--- src/rtl/weight_load_ctrl.sv ---
// weight_load_ctrl
//   Sequences programming of the synapse weight register file, one weight per
//   write, addresses 0..NUM_SYNAPSES-1. Weights come either from the shared LFSR
//   (mode 0, LFSR advanced only on a write) or from an external valid/ready
//   byte stream (mode 1).
//
// Ports
//   clk_i, rst_ni        clock, asynchronous active-low reset
//   start_i, mode_i      begin a load (IDLE only) / source select latched at start
//   abort_i              cancel an in-progress load
//   rnd_i, rnd_en_o      LFSR value / advance LFSR this cycle
//   ext_valid_i,
//   ext_data_i,
//   ext_ready_o          external weight stream handshake
//   we_o, waddr_o,
//   wdata_o              weight file write port (combinational)
//   busy_o, done_o,
//   weights_valid_o,
//   count_o              registered status to the neuron core

module weight_load_ctrl #(
   parameter int unsigned NUM_SYNAPSES = 100,
   parameter int unsigned WIDTH_P      = 8,
   parameter int unsigned ADDR_W       = 7
) (
   input  logic               clk_i,
   input  logic               rst_ni,
   input  logic               start_i,
   input  logic               mode_i,
   input  logic               abort_i,
   input  logic [7:0]         rnd_i,
   output logic               rnd_en_o,
   input  logic               ext_valid_i,
   input  logic [WIDTH_P-1:0] ext_data_i,
   output logic               ext_ready_o,
   output logic               we_o,
   output logic [ADDR_W-1:0]  waddr_o,
   output logic [WIDTH_P-1:0] wdata_o,
   output logic               busy_o,
   output logic               done_o,
   output logic               weights_valid_o,
   output logic [ADDR_W-1:0]  count_o
);

   typedef enum logic [1:0] {StIdle, StLoad, StDone} state_e;

   localparam logic [ADDR_W-1:0] LastAddr = ADDR_W'(NUM_SYNAPSES - 1);
   localparam logic [ADDR_W-1:0] AddrOne  = ADDR_W'(1);

   state_e              state_q;
   logic                mode_q;
   logic [ADDR_W-1:0]   addr_q;
   logic [ADDR_W-1:0]   count_q;
   logic                busy_q;
   logic                done_q;
   logic                valid_q;

   logic                load_act;
   logic                wr_en;
   logic                last_wr;

   // Abort takes priority over any write in the same cycle.
   assign load_act = (state_q == StLoad) && !abort_i;
   assign wr_en    = load_act && (!mode_q || ext_valid_i);
   assign last_wr  = (addr_q == LastAddr);

   always_ff @(posedge clk_i or negedge rst_ni) begin
      if (!rst_ni) begin
         state_q <= StIdle;
         mode_q  <= 1'b0;
         addr_q  <= '0;
         count_q <= '0;
         busy_q  <= 1'b0;
         done_q  <= 1'b0;
         valid_q <= 1'b0;
      end else begin
         unique case (state_q)
            StIdle: begin
               done_q <= 1'b0;
               // start wins over a simultaneous abort; abort alone is a no-op here
               if (start_i) begin
                  state_q <= StLoad;
                  mode_q  <= mode_i;
                  addr_q  <= '0;
                  count_q <= '0;
                  valid_q <= 1'b0;
                  busy_q  <= 1'b1;
               end
            end
            StLoad: begin
               if (abort_i) begin
                  state_q <= StIdle;
                  busy_q  <= 1'b0;
               end else if (wr_en) begin
                  count_q <= count_q + AddrOne;
                  if (last_wr) begin
                     // addr stays on the last index; it never wraps
                     state_q <= StDone;
                     busy_q  <= 1'b0;
                     done_q  <= 1'b1;
                  end else begin
                     addr_q <= addr_q + AddrOne;
                  end
               end
            end
            StDone: begin
               done_q  <= 1'b0;
               valid_q <= 1'b1;
               state_q <= StIdle;
            end
            default: begin
               state_q <= StIdle;
               busy_q  <= 1'b0;
               done_q  <= 1'b0;
            end
         endcase
      end
   end

   assign we_o        = wr_en;
   assign rnd_en_o    = wr_en && !mode_q;
   assign ext_ready_o = load_act && mode_q;
   assign waddr_o     = addr_q;
   // Held at zero outside LOAD so the write bus is quiet in and after reset.
   assign wdata_o     = (state_q != StLoad) ? '0 :
                        (mode_q ? ext_data_i : rnd_i[WIDTH_P-1:0]);

   assign busy_o          = busy_q;
   assign done_o          = done_q;
   assign weights_valid_o = valid_q;
   assign count_o         = count_q;

endmodule

--- config.mk ---
export PLATFORM = asap7
export DESIGN_NAME = weight_load_ctrl
export DESIGN_NICKNAME = d
export VERILOG_FILES = /design/src/rtl/weight_load_ctrl.sv
export SDC_FILE = /design/constraint.sdc
export NUM_CORES = 1
export LEC_CHECK = 0
export ABC_AREA = 1
export BUFFER_PORTS_ARGS = -buffer_cell BUFx4_ASAP7_75t_R
export CAP_MARGIN = 20
export CORE_UTILIZATION = 54
export CORNER = TC
export DETAILED_ROUTE_END_ITERATION = 6
export PLACE_DENSITY = 0.85
export SYNTH_ARGS = -nofsm -noshare
export SYNTH_HDL_FRONTEND = slang
export SYNTH_SLANG_ARGS = --single-unit
export TNS_END_PERCENT = 10
--- constraint.sdc ---
# times in ps, capacitances in fF
create_clock -name clk_i -period 430 [get_ports clk_i]
set_input_delay 43 -clock clk_i [delete_from_list [all_inputs] [get_ports clk_i]]
set_output_delay 43 -clock clk_i [all_outputs]
set_load 2 [all_outputs]
==> results of run 1 <==
==> metrics by stage <==
stage	hold slack (ps)	util	area [um^2]	setup slack [ps]	std cells
after floorplan	21.8	-	19.1	187	155
after global placement	52.9	0.766	25.1	161	243
after detailed placement	53.5	0.766	25.1	154	243
after CTS	11.8	0.781	25.6	95.8	248
after global routing	10.7	0.781	25.6	81.1	248
final	11.0	0.781	25.6	94.3	248
==> timing repair <==
item                      in CTS  in global routing
hold endpoints to repair      20                  0
hold buffers                   1                  0
setup buffers                  0                  0
==> power by group through the flow <==
stage | clock network (mW) | registers, mW | logic, mW
CTS | 0.0323 | 0.0625 | 0.0946
floorplan | 0 | 0.0611 | 0.0637
global placement | 0 | 0.0634 | 0.0937
detailed placement | 0 | 0.0640 | 0.0940
global route | 0.0337 | 0.0632 | 0.0980
finish | 0.0318 | 0.0626 | 0.0941
==> cell type report <==
cell class                      instances  area, um^2
Timing Repair Buffer                   50        5.07
Clock buffer                            4       0.394
Tap cell                               42        1.22
Multi-Input combinational cell         84        9.17
Tie cell                               20       0.875
Inverter                               28        1.25
Fill cell                             188        7.19
Sequential cell                        20        7.58
==> metal layers <==
metal | GRT usage | up-vias | routed length [um]
M7 | 0 | - | 0
M6 | 0 | 0 | 0
M5 | 0.0425 | 0 | 29
M4 | 0.0299 | 39 | 35
M3 | 0.159 | 102 | 180
M2 | 0.159 | 726 | 120
M1 | - | 550 | -
==> synthesized netlist by cell type (2+ instances only) <==
cell type	n	area (um^2)
INVx1	26	1.14
DFFASRHQNx1	20	7.58
OA21x2	19	1.94
NOR2x1	16	1.40
NAND2x1	8	0.700
AO21x1	6	0.525
AND2x2	5	0.437
XOR2x2	4	0.642
AO22x2	3	0.437
AOI21x1	3	0.350
NAND3x1	3	0.481
NOR2x2	3	0.437
AO22x1	2	0.262
BUFx2	2	0.146
INVx2	2	0.117
NOR3x1	2	0.321
OAI21x1	2	0.233
OAI22x1	2	0.292
==> cells by family after synthesis <==
family / after synthesis / share of synthesized area
xor gates and xnor gates: 4 / 0.0350
AOI/OAI and AO/OA: 38 / 0.229
and+or+nand+nor: 42 / 0.237
buffers and inverters: 31 / 0.0828
DFF: 20 / 0.414
other: 1 / 0.00239
==> sequential cells by signal (all words and copies together), names as in the netlist <==
register,flops
count_o,7
weights_valid_o,1
done_o,1
busy_o,1
state_q,2
mode_q,1
waddr_o,7
==> worst max-delay path by stage <==
stage                     slack (ps)       start  cells past startpoint          to
after CTS                         96      mode_q                      4  wdata_o[6]
after floorplan                  187  state_q[0]                      7  waddr_o[6]
after global placement           161  state_q[0]                      7  waddr_o[6]
final                             94      mode_q                      4  wdata_o[6]
after global routing              81      mode_q                      4  wdata_o[6]
after detailed placement         154      mode_q                      4  wdata_o[6]
==> critical path, cell delays in order, from the launching register on <==
cell         delay, ps
DFFASRHQNx1        104
INVx1               58
OA21x2              36
OA21x2              21
BUFx4               25
==> metrics.txt, run 1 <==
H-tree depth 1; largest net degree at the start of global routing 21; FF-to-FF setup slack 147 ps; antenna violation net count after detailed routing 0; Top FF cell, synth DFFASRHQNx1; Total GRT Usage 0.0791; vias after detailed routing 1,417; CP Capture Type primary output; Sw Ratio 0.387; DRC Markers 0; share of layout cells above drive strength 1 0.447; mean post-synth cell area 0.135 um^2; Core Box Area 32.8 um^2; CTS buffer count 3; total power 0.188 mW; worst flop-to-flop path startpoint state_q[0]; clk_skew 4.07 ps; worst vdd ir 4.28 mV; Max FO, Critical Path 12; worst-margin pin slew 97.9 ps; crit start category register; Min-Delay Path Class in2async; power density over cell area 7370 nW/um^2; number of synthesized register bits 20; Max-slew headroom 0.694; post-DR wirelength/cell 1.48 um; initial core utilization 0.559; critical path class reg2out; PortBufs 49; grt ovf 0; root buf cell BUFx2; leakage 20.5 nW; first-pass GRT wire length 604 um; TritonCTS clock tree built; nets@finish 229; HPWL Detailed 307 um; total of max-cap violations 0; die area 61.2 um^2; total routed wirelength 366 um; # clock sinks 20; Syn-to-layout area delta 39.7%; status completed; synthesized area 18.3 um^2; clock network power share 0.169; register area share after synthesis 0.414; Clock transition at path regs 34 ps; Pint 0.115 mW; Die Span Y 7.82 um; endpoints failing hold 0; setup violators final 0; data arrival time of the worst path 293 ps; Slew Limit Fails 0; vias in the first global route 1,436; commonest non-fill, non-tap cells in the layout BUFx4 (49), INVx1 (26), DFFASRHQNx1 (20), TIEHIx1 (20), OA21x2 (19); first-pass detailed-route iteration total 3; fin crit period 336 ps; worst endpoint required time 387 ps; # IOs 50; initial drt markers 38; worst skew pair latency 47 ps; Die Wd 7.82 um; Worst R2R Path Depth 6; sw power 0.0730 mW; FF-to-FF End waddr_o[6]; RSZ-0062 raised after global routing no; gpl congestion 0.503; synth unique cells 26; number of antenna diodes 0; Logic pwr share 0.499; commonest non-fill, non-tap cell in the layout BUFx4; Ys Warns 1; clk buf depth 2; number of core rows 21; Post-CTS Resized 0; Final period util 0.781; Sequential Power Share 0.332; ys async rst share 1.00; cell count after synthesis 136; Achievable Freq 2980 MHz; Fin Setup TNS 0 ps; vias per cell 5.71
No activity file was read; power rests on OpenSTA's default activity.
==> inputs of run 2 (changes only) <==
Settings changed: CORE_UTILIZATION 54 to 46, PLACE_DENSITY 0.85 to 0.77.
Clock period 430 ps to 270 ps, I/O delays scaled along.
==> run 2 against run 1 <==
Global-route usage down 1.1 points; power rose by 64%; die area increased by 13%; critical endpoint unchanged; count of clock-buffer cells in the layout unchanged; sequential power increased by 53%; sequential cell count stayed put; sequential share of layout area is 1.3 points lower; cell area increased by 4.7%; first-iteration DRC count decreased by 61%.
==> metrics.txt, run 2 (synthesis results as in run 1) <==
Die Span Y 8.31 um (+6.2%); Sequential Power Share 0.309 (-0.023); Pint 0.192 mW (+67%); vias per cell 5.39 (-5.7%); crit start category register; Sw Ratio 0.377 (-0.0103); setup ws final 10.1 ps (-84.2 ps); gpl congestion 0.515 (+2.3%); fin crit period 260 ps; first-pass GRT wire length 599 um (-0.83%); Critical-path top delay cell DFFASRHQNx1; worst skew pair latency 45 ps (about the same); Core Box Area 38.9 um^2 (+19%); Largest delay share family, worst path flip-flops; Hold EP mode_q; clk_skew 3.93 ps (-0.141 ps); FF-to-FF setup slack 13 ps (-134 ps); critical path class reg2out; root buf cell BUFx2; most used cell along the critical path OA21x2; # clock sinks 20 (unchanged); Max-slew headroom 0.726 (+0.0315); first-pass detailed-route iteration total 2 (-1); leakage 22.2 nW (+8.3%); antenna violation net count after detailed routing 0 (unchanged); setup violators final 0 (unchanged); Crit path largest cell delay 76 ps (-27 ps); clock network power share 0.159 (-0.010); number of antenna diodes 0 (unchanged); initial drt markers 15 (-61%); crit-path cells NOR2x2 -> BUFx3 -> OA21x2 -> OA21x2 -> BUFx4; vias in the first global route 1,380 (-3.9%); share of layout cells above drive strength 1 0.484 (+0.0373); Worst Path Buf+Inv 2 (unchanged); worst flop-to-flop path startpoint state_q[0]; Syn-to-layout area delta 46.3%; CP Capture Type primary output; clk buf depth 2 (unchanged); Clock transition at path regs 33 ps (-2 ps); Worst R2R Path Depth 8 (+2); PortBufs 49 (unchanged); HPWL Detailed 312 um (+1.5%); Logic pwr share 0.531 (+0.032); status completed; H-tree depth 1 (unchanged); CTS buffer count 3 (unchanged); RSZ-0062 raised after global routing no; total of max-cap violations 0 (unchanged); commonest non-fill, non-tap cell in the layout BUFx4; number of core rows 23 (+9.5%); worst endpoint required time 243 ps (-144 ps); TritonCTS clock tree built; worst-margin pin slew 87.8 ps (-10.1 ps); Final period util 0.962; sw power 0.117 mW (+60%); worst vdd ir 4.14 mV (-3.3%); Min-Delay Path Class in2reg; Fin Setup TNS 0 ps (unchanged); hold path depth 2; nets@finish 240 (+4.8%); Finished Core Util 0.689 (-0.0921); vias after detailed routing 1,417 (unchanged); Slew Limit Fails 0 (unchanged); grt ovf 0 (unchanged); largest net degree at the start of global routing 21 (unchanged); endpoints failing hold 0 (unchanged); power density over cell area 11,500 nW/um^2 (+56%); DRC Markers 0 (unchanged); Die Wd 8.31 um (+6.2%); commonest non-fill, non-tap cells in the layout BUFx4 (49), INVx1 (25), DFFASRHQNx1 (20), TIEHIx1 (20), OA21x2 (19); data arrival time of the worst path 233 ps (-60 ps); die area 69.0 um^2 (+13%); initial core utilization 0.471 (-0.0882); total routed wirelength 368 um (+0.55%); Hold Path Origin mode_i; FF-to-FF End waddr_o[6]; Max FO, Critical Path 8 (-4); Achievable Freq 3850 MHz; pre-CTS setup slack 21.4 ps (-133 ps); # IOs 50 (unchanged); post-DR wirelength/cell 1.40 um (-5.2%); Total GRT Usage 0.0679 (-0.0112)
==> run 2: cell count changes in the layout (fill, tap and decap cells not counted), sizes merged <==
cell	delta
BUF	+11
==> run 2: worst max path at each step <==
stage | end | from | cells after the start | slack, ps
final | wdata_o[6] | state_q[0] | 5 | 10
after global routing | wdata_o[6] | state_q[0] | 5 | 1
after CTS | wdata_o[6] | mode_q | 5 | 5
after detailed placement | waddr_o[6] | state_q[0] | 7 | 21
after global placement | waddr_o[6] | state_q[0] | 7 | 25
after floorplan | waddr_o[6] | state_q[0] | 7 | 27
==> run 2: worst register-to-register path, delay by kind of cell (launching register included) <==
kind,cells,stage delay [ps]
simple gates,5,91
flops,1,76
compound gates,2,45
buf+inv,1,32
==> run 2: per-stage QoR <==
| step | total power [mW] | cell area, um^2 | hold WS [ps] | cells |
|---|---|---|---|---|
| CTS | 0.310 | 26.7 | 3.46 | 263 |
| finish | 0.309 | 26.8 | 5.14 | 263 |
| global route | 0.321 | 26.8 | 1.27 | 263 |
| detailed placement | 0.256 | 25.7 | 37.1 | 253 |
| global placement | 0.255 | 25.7 | 36.8 | 253 |
| floorplan | 0.199 | 19.1 | 5.84 | 155 |
==> run 2: layout make-up <==
class	count	area, um^2
Fill cell	221	12.1
Multi-Input combinational cell	84	9.23
Clock buffer	4	0.394
Tie cell	20	0.875
Sequential cell	20	7.58
Inverter	28	1.28
Timing Repair Buffer	61	6.08
Tap cell	46	1.34
==> run 2: timing repair <==
item                       4_1_cts  5_1_grt
hold buffers                     2        0
setup endpoints to repair        8        1
hold endpoints to repair        20        0
setup buffers                    4        0
pin swaps                        1        0
resized for setup                3        2
==> run 2: power by group through the flow <==
stage          clock network (mW)  registers [mW]  logic (mW)
2_1_floorplan                   0          0.0973       0.101
3_3_place_gp                    0          0.0982       0.157
3_5_place_dp                    0          0.0983       0.158
4_1_cts                    0.0505          0.0953       0.165
5_1_grt                    0.0526          0.0963       0.172
6_report                   0.0492          0.0955       0.164
==> run 2: per-layer routing <==
| layer | track usage | up-vias | wire [um] |
|---|---|---|---|
| M7 | 0 | - | 0 |
| M6 | 0 | 0 | 0 |
| M5 | 0.0243 | 0 | 11 |
| M4 | 0.0232 | 18 | 33 |
| M3 | 0.142 | 69 | 179 |
| M2 | 0.142 | 758 | 143 |
| M1 | - | 572 | - |
==> inputs of run 3 (changes only) <==
Settings changed: ABC_AREA 1 to not set, CORE_UTILIZATION 46 to 45.
==> run 3 against run 2 <==
Wire length increased by 8.2%; register-to-register slack worse by 12 ps; non-clock buffer count increased by 1; count of clock-buffer cells in the layout shrank 1; combinational power fell by 12%; maximum frequency is 3.3% lower; clock power shrank 16%; cell area fell by 3.5%; area after synthesis fell by 4.3%; critical endpoint is now count_o[6]; largest cell class unchanged.
==> metrics.txt, run 3 <==
Pint 0.168 mW (-13%); Worst R2R Path Depth 6 (-2); die area 67.9 um^2 (-1.7%); sw power 0.102 mW (-12%); Syn-to-layout area delta 47.5%; status completed; synth unique cells 26 (unchanged); critical path class reg2reg; worst endpoint required time 303 ps (+60 ps); multi-input logic area 8.51 um^2 (-7.7%); number of core rows 22 (-4.3%); share of layout cells above drive strength 1 0.472 (-0.0114); number of antenna diodes 0 (unchanged); synthesized area 17.5 um^2 (-4.3%); # fillers 209 (-5.4%); ys async rst share 1.00 (unchanged); CTS buffer count 3 (unchanged); Max FO, Critical Path 6 (-2); Non-Filler Instances 262 (-0.38%); Finished Cell Area 25.9 um^2 (-3.5%); fin crit period 269 ps (+9.00 ps); post-DR wirelength/cell 1.52 um (+8.6%); HPWL Detailed 328 um (+5.2%); commonest non-fill, non-tap cell in the layout BUFx4; CP Capture Type register; FF+latch area 7.58 um^2 (unchanged); hold path depth 3 (+1); commonest non-fill, non-tap cells in the layout BUFx4 (49), AND2x2 (23), DFFASRHQNx1 (20), TIEHIx1 (20), INVx1 (19); Slew Limit Fails 0 (unchanged); first-pass detailed-route iteration total 2 (unchanged); total of max-cap violations 0 (unchanged); nets@finish 241 (+0.42%); cell count after synthesis 137 (+0.74%); Total GRT Usage 0.0745 (+0.00665); Ys Warns 1 (unchanged); H-tree depth 1 (unchanged); crit start category register; worst vdd ir 2.93 mV (-29%); Achievable Freq 3720 MHz (-3.3%); Clock transition at path regs 37 ps (+4 ps); largest net degree at the start of global routing 21 (unchanged); Logic pwr share 0.532 (about the same); Die Wd 8.24 um (-0.83%); worst flop-to-flop path startpoint mode_q; TritonCTS clock tree built; Hold Path Origin start_i; Sequential Power Share 0.315 (+0.006); first-pass GRT wire length 641 um (+7.0%); FF-to-FF End count_o[6]; Sw Ratio 0.378 (+0.00128); number of synthesized register bits 20 (unchanged); clk buf depth 2 (unchanged); Hold WS 10.2 ps (+5.09 ps); Final period util 0.996 (+0.0333); initial drt markers 6 (-9); placed insts 254 (+0.40%); register area share after synthesis 0.433 (+0.0186); Die Span Y 8.24 um (-0.83%); mean post-synth cell area 0.128 um^2 (-5.0%); Hold EP weights_valid_o; grt ovf 0 (unchanged); vias after detailed routing 1,505 (+6.2%); Fin Setup TNS 0 ps (unchanged); vias in the first global route 1,508 (+9.3%); setup ws final 1.13 ps (-9.00 ps); gpl congestion 0.528 (+2.5%); # IOs 50 (unchanged); area share of the largest cell type after synthesis 0.433 (+0.0186); worst skew pair latency 48 ps (+3 ps); leakage 22.6 nW (+1.8%); Min-Delay Path Class in2reg; Max-slew headroom 0.722 (-0.00387); Post-Place Cell Area 25.0 um^2 (-2.9%); top cells by area, synth DFFASRHQNx1 (43%), AND2x2 (11%), AO21x1 (9.0%), INVx1 (5.5%), OR3x1 (4.5%); initial core utilization 0.475 (+0.00434); vias per cell 5.74 (+6.6%); Commonest cells post-synth AND2x2 (23), INVx1 (22), DFFASRHQNx1 (20), AO21x1 (18), OR3x1 (9); endpoints failing hold 0 (unchanged); Synth area leader DFFASRHQNx1; clock network power share 0.153 (-0.006); most common cell in the netlist AND2x2; FF-to-FF setup slack 1 ps (-12 ps); total routed wirelength 398 um (+8.2%); DRC Markers 0 (unchanged); Core Box Area 36.9 um^2 (-5.2%); power density over cell area 10,500 nW/um^2 (-9.2%); worst-margin pin slew 89.0 ps (+1.24 ps); clk_skew 4.82 ps (+0.886 ps); RSZ-0062 raised after global routing yes; Top FF cell, synth DFFASRHQNx1; root buf cell BUFx2; pre-CTS setup slack 3.30 ps (-18.1 ps); setup violators final 0 (unchanged); data arrival time of the worst path 302 ps (+69 ps); # clock sinks 20 (unchanged); antenna violation net count after detailed routing 0 (unchanged); PortBufs 49 (unchanged)
run 3: changes by cell type after synthesis, sizes merged, moves of 3 or more:
| cell | previous run | this run |
|---|---|---|
| AND2 | 6 | 23 |
| AND3 | 1 | 8 |
| AO21 | 6 | 18 |
| AO22 | 5 | 0 |
| AO32 | 0 | 3 |
| INV | 28 | 23 |
| NAND2 | 9 | 3 |
| NAND3 | 3 | 0 |
| NOR2 | 19 | 6 |
| OA21 | 19 | 1 |
| OR2 | 0 | 4 |
| OR3 | 1 | 9 |
| XOR2 | 4 | 0 |
run 3: through the flow:
step | utilization | total power, mW
finish | 0.701 | 0.271
global route | 0.701 | 0.281
CTS | 0.691 | 0.268
detailed placement | 0.677 | 0.227
global placement | 0.677 | 0.224
floorplan | - | 0.173
run 3: what timing repair did:
item,in CTS,in global routing
pin swaps,1,2
setup buffers,0,2
endpoints found under the hold margin,20,0
gates resized for setup,3,5
hold buffers,2,0
setup endpoints to repair,10,9
run 3: metal layers:
metal,track usage,wire (um)
M7,0,0
M6,0,0
M5,0.0399,38
M4,0.0252,35
M3,0.156,196
M2,0.144,128
run 3: cells by family (layout without fill, tap and decap cells):
family | count (synthesis) | after routing | share of synthesized area
AOI/OAI and AO/OA | 29 | 29 | 0.166
xor gates and xnor gates | 2 | 2 | 0.0191
buffers and inverters | 27 | 89 | 0.0832
DFF | 20 | 20 | 0.433
other | 1 | 20 | 0.00250
and+or+nand+nor | 58 | 58 | 0.297
run 3: power groups by stage:
stage               sequential (mW)  combinational (mW)  clock, mW
finish                       0.0854               0.144     0.0414
global route                 0.0861               0.150     0.0450
CTS                          0.0849               0.141     0.0426
detailed placement           0.0871               0.140          0
global placement             0.0866               0.137          0
floorplan                    0.0894              0.0839          0
run 3: area by class of cell:
| cell class | instances | area share |
|---|---|---|
| Multi-Input combinational cell | 89 | 0.329 |
| Tie cell | 20 | 0.0338 |
| Clock inverter | 1 | 0.00282 |
| Inverter | 23 | 0.0417 |
| Timing Repair Buffer | 62 | 0.241 |
| Sequential cell | 20 | 0.293 |
| Tap cell | 44 | 0.0496 |
| Clock buffer | 3 | 0.00846 |
run 3: worst max-delay path by stage:
stage / start / to / slack (ps)
after detailed placement: mode_q / waddr_o[6] / 3
after global routing: mode_q / wdata_o[0] / -5
after global placement: mode_q / waddr_o[6] / 10
after CTS: mode_q / wdata_o[7] / -3
after floorplan: state_q[1] / waddr_o[1] / 7
final: mode_q / count_o[6] / 1
run 3: worst max-delay path: stages, from the launching register on:
cell,delay [ps]
DFFASRHQNx1,70
NOR2x1,17
OR4x2,58
BUFx3,27
OR5x1,46
XNOR2x1,15
AND2x2,21
